[src/rtl/branch_predictor.sv]
// Direct-mapped BTB with 2-bit saturating counters, next-PC override and mispredict recovery.
// Optional statistics counters are enabled by defining BP_STATS_EN.
module branch_predictor #(
  parameter int BTB_ENTRIES = 16
) (
  input  logic        gated_clock_PC,
  input  logic        rst,
  input  logic [31:0] fetch_pc,
  input  logic        upd_valid,
  input  logic [31:0] upd_pc,
  input  logic        upd_taken,
  input  logic [31:0] upd_target,
  input  logic        upd_pred_taken,
  input  logic [31:0] upd_pred_target,
  output logic        pcsrc,
  output logic [31:0] br_target,
  output logic        pred_taken,
  output logic [31:0] pred_target,
`ifdef BP_STATS_EN
  output logic [31:0] stat_branches,
  output logic [31:0] stat_mispredicts,
`endif
  output logic        IF_ID_flush
);

  localparam int IB = $clog2(BTB_ENTRIES);
  localparam int TW = 30 - IB;

  logic             r_valid  [BTB_ENTRIES];
  logic [1:0]       r_ctr    [BTB_ENTRIES];
  logic [TW-1:0]    r_tag    [BTB_ENTRIES];
  logic [31:0]      r_target [BTB_ENTRIES];

  logic [IB-1:0] w_fidx;
  logic [IB-1:0] w_uidx;
  logic [TW-1:0] w_ftag;
  logic [TW-1:0] w_utag;
  logic          w_fhit;
  logic          w_uhit;
  logic          w_mispredict;
  logic          w_unused;

  assign w_fidx   = fetch_pc[IB+1:2];
  assign w_ftag   = fetch_pc[31:IB+2];
  assign w_uidx   = upd_pc[IB+1:2];
  assign w_utag   = upd_pc[31:IB+2];
  assign w_unused = ^{fetch_pc[1:0], upd_pc[1:0]};

  // Lookup reads pre-update contents; a same-cycle write shows up after the edge.
  assign w_fhit      = r_valid[w_fidx] && (r_tag[w_fidx] == w_ftag);
  assign pred_taken  = w_fhit && r_ctr[w_fidx][1];
  assign pred_target = w_fhit ? r_target[w_fidx] : (fetch_pc + 32'd4);

  assign w_uhit = r_valid[w_uidx] && (r_tag[w_uidx] == w_utag);

  assign w_mispredict = upd_valid &
                        ((upd_taken != upd_pred_taken) |
                         (upd_taken & upd_pred_taken & (upd_target != upd_pred_target)));

  always_comb begin
    pcsrc       = pred_taken;
    br_target   = pred_target;
    IF_ID_flush = 1'b0;
    if (w_mispredict) begin
      pcsrc       = 1'b1;
      IF_ID_flush = 1'b1;
      br_target   = upd_taken ? upd_target : (upd_pc + 32'd4);
    end
  end

  // upd_* are held stable by EX while the PC stalls, so one update lands per gated edge.
  always_ff @(posedge gated_clock_PC or posedge rst) begin
    if (rst) begin
      for (int i = 0; i < BTB_ENTRIES; i++) begin
        r_valid[i] <= 1'b0;
        r_ctr[i]   <= 2'b01;
      end
    end else if (upd_valid) begin
      if (w_uhit) begin
        if (upd_taken) begin
          if (r_ctr[w_uidx] != 2'b11) r_ctr[w_uidx] <= r_ctr[w_uidx] + 2'd1;
        end else begin
          if (r_ctr[w_uidx] != 2'b00) r_ctr[w_uidx] <= r_ctr[w_uidx] - 2'd1;
        end
      end else if (upd_taken) begin
        r_valid[w_uidx] <= 1'b1;
        r_ctr[w_uidx]   <= 2'b10;
      end
    end
  end

  // Tags and targets carry no reset; they are meaningless while the valid bit is clear.
  always_ff @(posedge gated_clock_PC) begin
    if (!rst && upd_valid && upd_taken) begin
      r_target[w_uidx] <= upd_target;
      if (!w_uhit) r_tag[w_uidx] <= w_utag;
    end
  end

`ifdef BP_STATS_EN
  logic [31:0] r_stat_branches;
  logic [31:0] r_stat_mispredicts;

  always_ff @(posedge gated_clock_PC or posedge rst) begin
    if (rst) begin
      r_stat_branches    <= 32'd0;
      r_stat_mispredicts <= 32'd0;
    end else begin
      if (upd_valid)    r_stat_branches    <= r_stat_branches + 32'd1;
      if (w_mispredict) r_stat_mispredicts <= r_stat_mispredicts + 32'd1;
    end
  end

  assign stat_branches    = r_stat_branches;
  assign stat_mispredicts = r_stat_mispredicts;
`else
  // Statistics build option disabled: no stat ports or counters.
`endif

endmodule

[config.mk]
export PLATFORM = ihp-sg13g2
export DESIGN_NAME = branch_predictor
export DESIGN_NICKNAME = d
export VERILOG_FILES = /design/src/rtl/branch_predictor.sv
export SDC_FILE = /design/constraint.sdc
export NUM_CORES = 1
export LEC_CHECK = 0
export BUFFER_PORTS_ARGS = -buffer_cell sg13g2_buf_2
export CORE_MARGIN = 24
export CORE_UTILIZATION = 47
export CTS_CLUSTER_SIZE = 8
export DETAILED_ROUTE_END_ITERATION = 16
export PLACE_DENSITY_LB_ADDON = 0.2
export SYNTH_ARGS = -nofsm -noshare
export SYNTH_HDL_FRONTEND = slang
export SYNTH_SLANG_ARGS = --single-unit
[constraint.sdc]
create_clock -name gated_clock_PC -period 3.58 [get_ports gated_clock_PC]
set_input_delay 0.716 -clock gated_clock_PC [delete_from_list [all_inputs] [get_ports gated_clock_PC]]
set_output_delay 0.716 -clock gated_clock_PC [all_outputs]
set_load 0.05 [all_outputs]
After elaboration in Yosys (flattened, before gate mapping)
Memory sizes are Yosys's and may differ from the RTL's.
Cells that the tools add are included.
{ "totals": {"ff_bits": 48, "ramBits": 928, "in_bits": 133, "output_inout_bits": 67, "word_cells": 103, "memories": 2} }
{ "classes": {"n_addsub": 4, "magnitude_cmp": 3, "eq_ne": 6, "mux": 33, "n_bitwise": 11, "reduce_logical": 12} }
{ "mem_list": {"columns": ["name", "words", "width", "read_ports", "rd_clocked_by_memory_dff", "write_ports", "line", "rtl"], "rows": [
  ["r_target", 16, 32, 1, 0, 1, "32", "logic [31:0] r_target [BTB_ENTRIES];"],
  ["r_tag", 16, 26, 2, 0, 1, "31", "logic [TW-1:0] r_tag [BTB_ENTRIES];"]
]} }
{ "op_table": {"columns": ["cell", "count"], "rows": [
  ["$mux W32", 8],
  ["$add A32 B3 Y32 const B", 2],
  ["$bwmux W32", 2],
  ["$eq A26 B26 Y1", 2],
  ["$ne A32 B32 Y1", 1],
  ["$or A16 B16 Y16", 2],
  ["$and A16 B16 Y16", 1],
  ["$bmux W2 S4", 2],
  ["$not A16 Y16", 1],
  ["$mux W1", 12],
  ["$ge A5 B5 Y1 const B", 2],
  ["$mux W2", 5],
  ["$not A4 Y5", 2],
  ["$bmux W1 S4", 2],
  ["$demux W2 S4", 1],
  ["$logic_and A1 B1 Y1", 6],
  ["$reduce_bool A2 Y1", 3],
  ["$lt A5 B1 Y1 const B", 1],
  ["$demux W1 S4", 1],
  ["$reduce_and A4 Y1", 1],
  ["$and A1 B1 Y1", 3],
  ["$ne A3 B2 Y1 const B", 1],
  ["$reduce_and A3 Y1", 1],
  ["$add A2 B1 Y2 const B", 1],
  ["6 further kinds", 6]
]} }

Depth between registers and ports, before layout
{ "logic_depth": {"depth_word": 9, "mapped_depth": 16, "ltp_nobuf": 9} }

Worst setup path before layout
OpenSTA, ideal clock, no wires.
{ "synth_path": {"path_type": "input to output", "startpoint": "in fetch_pc[2]", "endpoint": "out br_target[2]", "arrival_ps": 2736, "required_time_ps": 2864, "setup_slack_ps": 128, "stages": 13, "n_path_buf": 6, "path_cell_list": "buf_8 buf_16 buf_4 buf_2 mux4_1 mux4_1 xor2_1 nor3_1 nand4_1 buf_4 buf_4 mux2_1 mux2_1"} }
{ "synth_between": {"elab_chain_len": 7, "elab_cells_between_ends": 11, "cone_classes": "1 x add/sub; 1 x eq/ne; 5 x mux; 1 x bitwise; 1 x reduce/logical; 2 x memory"} }
{ "synth_rtl": {"columns": ["item", "line", "rtl"], "rows": [
  ["start, declared", "8", "input logic [31:0] fetch_pc,"],
  ["parallel branches: the longest is 5 deep, another holds $add A32 B3 Y32", null, null],
  ["$mux W32 (*)", "52", "assign pred_target = w_fhit ? r_target[w_fidx] : (fetch_pc + 32'd4);"],
  ["named net pred_target[2]", "18", "output logic [31:0] pred_target,"],
  ["$mux W32 (*)", "64", "if (w_mispredict) begin"],
  ["end, declared", "16", "output logic [31:0] br_target,"]
]} }
Mark *: on every way through the listed nets, which the timed path passes. The select of a mux whose other input is x is not followed.

Worst setup path in the final report
{ "layout_path": {"startpoint": "in fetch_pc[2]", "endpoint": "out br_target[8]"} }
{ "layout_between": {"elab_chain_len": 7, "elab_cells_between_ends": 11, "cone_classes": "1 x add/sub; 1 x eq/ne; 5 x mux; 1 x bitwise; 1 x reduce/logical; 2 x memory"} }
{ "layout_rtl": {"columns": ["item", "line"], "rows": [
  ["parallel branches: the longest is 5 deep, another holds $add A32 B3 Y32", null],
  ["$mux W32 (*)", "52"],
  ["$mux W32 (*)", "64"]
]} }
Every way passes the cells marked *. The select of a mux whose other input is x is not followed.

==> impl_metrics.toml <==
[outcome]
outcome = "finished, violations left"
violations = "max-fanout violations, negative setup slack"

[die]
die_y_um = 497
die-width_um = 497
core_area_um2 = 200000
ios = 200
initial_core_util = 0.473
fp.dieArea_um2 = 247000
rows = 118
nWellTaps = 0

[synth]
syn_area_um2 = 94600
ys_seq_area_frac = 0.505
synth.yosys.warnings = 1
synthCells = 3468
synth_top_flop_cell = "dfrbpq_1"
syn_avg_cell_area_um2 = 27.3
synth-seq-cells = 976
ys_types = 37

[clock_tree]
clkSinkCount = 976
cts-root-buf = "buf_16"
cts_buffer_depth = 4
clk_pin_slew_worst_paths_ps = 30
cts_made_buffers = 171
h-tree-depth = 5
cts-hold-fix-buffers = 0
cts_tree = "built"
clock_latency_ps = 420

[worst_setup_path]
required_ps = 2860
cp-end-kind = "output port"
cpPeakStageDelay_ps = 220
path_class = "input pin to output port"
path_max_fanout = 8
worst_setup_path_start_kind = "input pin"
critical_path_buf_inv_count = 10
cpLargestDelayFamily = "buffers and inverters"
path_cells = "buf_16, buf_2, buf_16, buf_16, buf_16, mux4_1, mux2_1, mux2_2, xnor2_1, buf_1, and4_1, and4_1, nand4_1, buf_8, buf_16, buf_16, mux2_1, mux2_1, buf_8"
cpMaxStageDelayCell = "mux4_1"
critPathArrivalTime_ps = 3100
worst_path_most_repeated_cell = "buf_16"

[grt]
grt_max_degree = 17
grt_overflow = 0
first_global_vias = 35600
grt_pass1_wl_um = 315000
grt_use_total = 0.116
antenna_found_initial = 1

[routing]
wl_metal2_um = 112000
via_per_inst = 6.37
drt_iter0_drc = 1719
routed_wl_um = 225000
routed.top_layer = "Metal5"
wl_metal3_um = 109000
route.detailed.drc = 0
ant_nets = 0
drt-wirelength-per-cell_um = 43.5
vias = 32900
routed-wl-metal4_um = 4490
firstDrtPassIters = 5

[place]
post-place-cells = 4943
portBuffers = 199
place_congestion = 0.532
hpwl_um = 174000
detailedPlace.worstSlack_ps = -413

[finish]
area_growth_syn_to_layout_pct = 23.6
multi_input_area_um2 = 41300
layoutNonFillerInstCount = 5172
final_common_cell = "mux2_1"
layout-drive-gt1-share = 0.153
final_cell_mix = "1,093 x mux2_1, 976 x dfrbpq_1, 928 x tiehi, 433 x buf_1, 403 x mux4_1"
n_antenna_cell = 0
layout.nets = 5301
seqCellArea_um2 = 47800
num-fill-cells = 9509
post-route-util = 0.585

[sta]
tightest_slew_ps = 578
fin_worst_skew_ps = 15.8
finalCritPeriodShare = 1.07
setup_violations = 65
fin_crit_ps = 3810
drv_slew = 0
holdWs_ps = 298
max_freq_mhz = 262
drv_fanout = 1
setup_ws_ps = -233
rsz0062_at_grt = "yes"
hold_viol = 0
relSlewSlack = 0.770

[power]
vdd_drop_max_v = 0.00743
p_total_mw = 31.6
leakage_nw = 6160
powerDensity_nw_per_um2 = 270

[job]
drv_cap = 0

[min_path]
hp-class = "flop to flop"
[stage by stage]
stage                     setup TNS, ps  instance area, µm²
after global routing             -18780              117000
after detailed placement         -20270              107000
final                            -11350              117000
after CTS                         -5030              117000
after floorplan                       0              101000
after global placement           -22800              107000
[state kept, by name, indices dropped and copies added (netlist names)]
signal / count
r_target: 512
r_tag: 416
r_ctr: 32
r_valid: 16
[power breakdown]
part / internal [mW] / switching [mW]
sequential: 16.7 / 0.640
clock: 7.19 / 3.57
combinational: 2.08 / 1.43
[final cells by class]
class                           count  share of cell area
Sequential cell                   976               0.409
Multi-Input combinational cell   2037               0.353
Timing Repair Buffer             1024               0.111
Clock buffer                      177              0.0686
Tie cell                          928              0.0576
Inverter                           30             0.00169
[synth_stat cells (4+ instances only)]
library cell	instances	area [µm²]
a21o_1	18	229
nand2b_1	17	154
xor2_1	55	798
a21oi_1	13	118
nand3_1	31	281
o21ai_1	46	417
and3_1	4	50.8
and2_1	31	281
nand2_1	77	559
buf_8	64	1510
dfrbpq_1	976	47800
buf_2	67	608
xnor2_1	97	1410
nor2_1	22	160
nor4_1	13	142
or2_1	5	45.4
a22oi_1	18	195
buf_4	34	494
and4_1	22	319
buf_16	25	1130
buf_1	234	1700
mux2_1	1098	19900
inv_1	29	158
mux4_1	403	15400
nor3_1	15	136
nand4_1	35	381
[layer usage]
metal	vias up	track usage
Metal5	-	0
Metal4	15	0.00106
Metal3	601	0.205
Metal2	15700	0.262
Metal1	16600	-
[repair_timing]
| action | 4_1_cts | 5_1_grt |
|---|---|---|
| pin swaps | 17 | 17 |
| gates resized for setup | 237 | 33 |
| setup buffers | 51 | 22 |
| hold endpoints to repair | 0 | 0 |
| setup endpoints to repair | 66 | 66 |
| cloned | 0 | 0 |
[path summary, 6_finish.rpt]
path / startpoint / to / slack (ps) / cells after the start
max in group asynchronous: rst / r_valid[14] / 2350 / 4
min in group asynchronous: rst / r_ctr[20] / 680 / 2
min: r_valid[2] / r_valid[2] / 300 / 1
max reg2reg: r_tag[12][24] / r_tag[3][6] / 1080 / 14
max: fetch_pc[2] / br_target[8] / -230 / 19
min reg2reg: r_valid[2] / r_valid[2] / 300 / 1
[kinds of logic (layout without fill, tap and decap cells)]
group                     Yosys count  in the layout  synth area share
AOI/OAI and AO/OA                  97             97            0.0104
xor gates and xnor gates          152            152            0.0233
buffers and inverters             454           1231            0.0593
DFF                               976            976             0.505
muxes                            1502           1502             0.373
other                               1            928         0.0000767
and+or+nand+nor                   286            286            0.0285
Note: power is estimated with default switching activity, not from simulation.
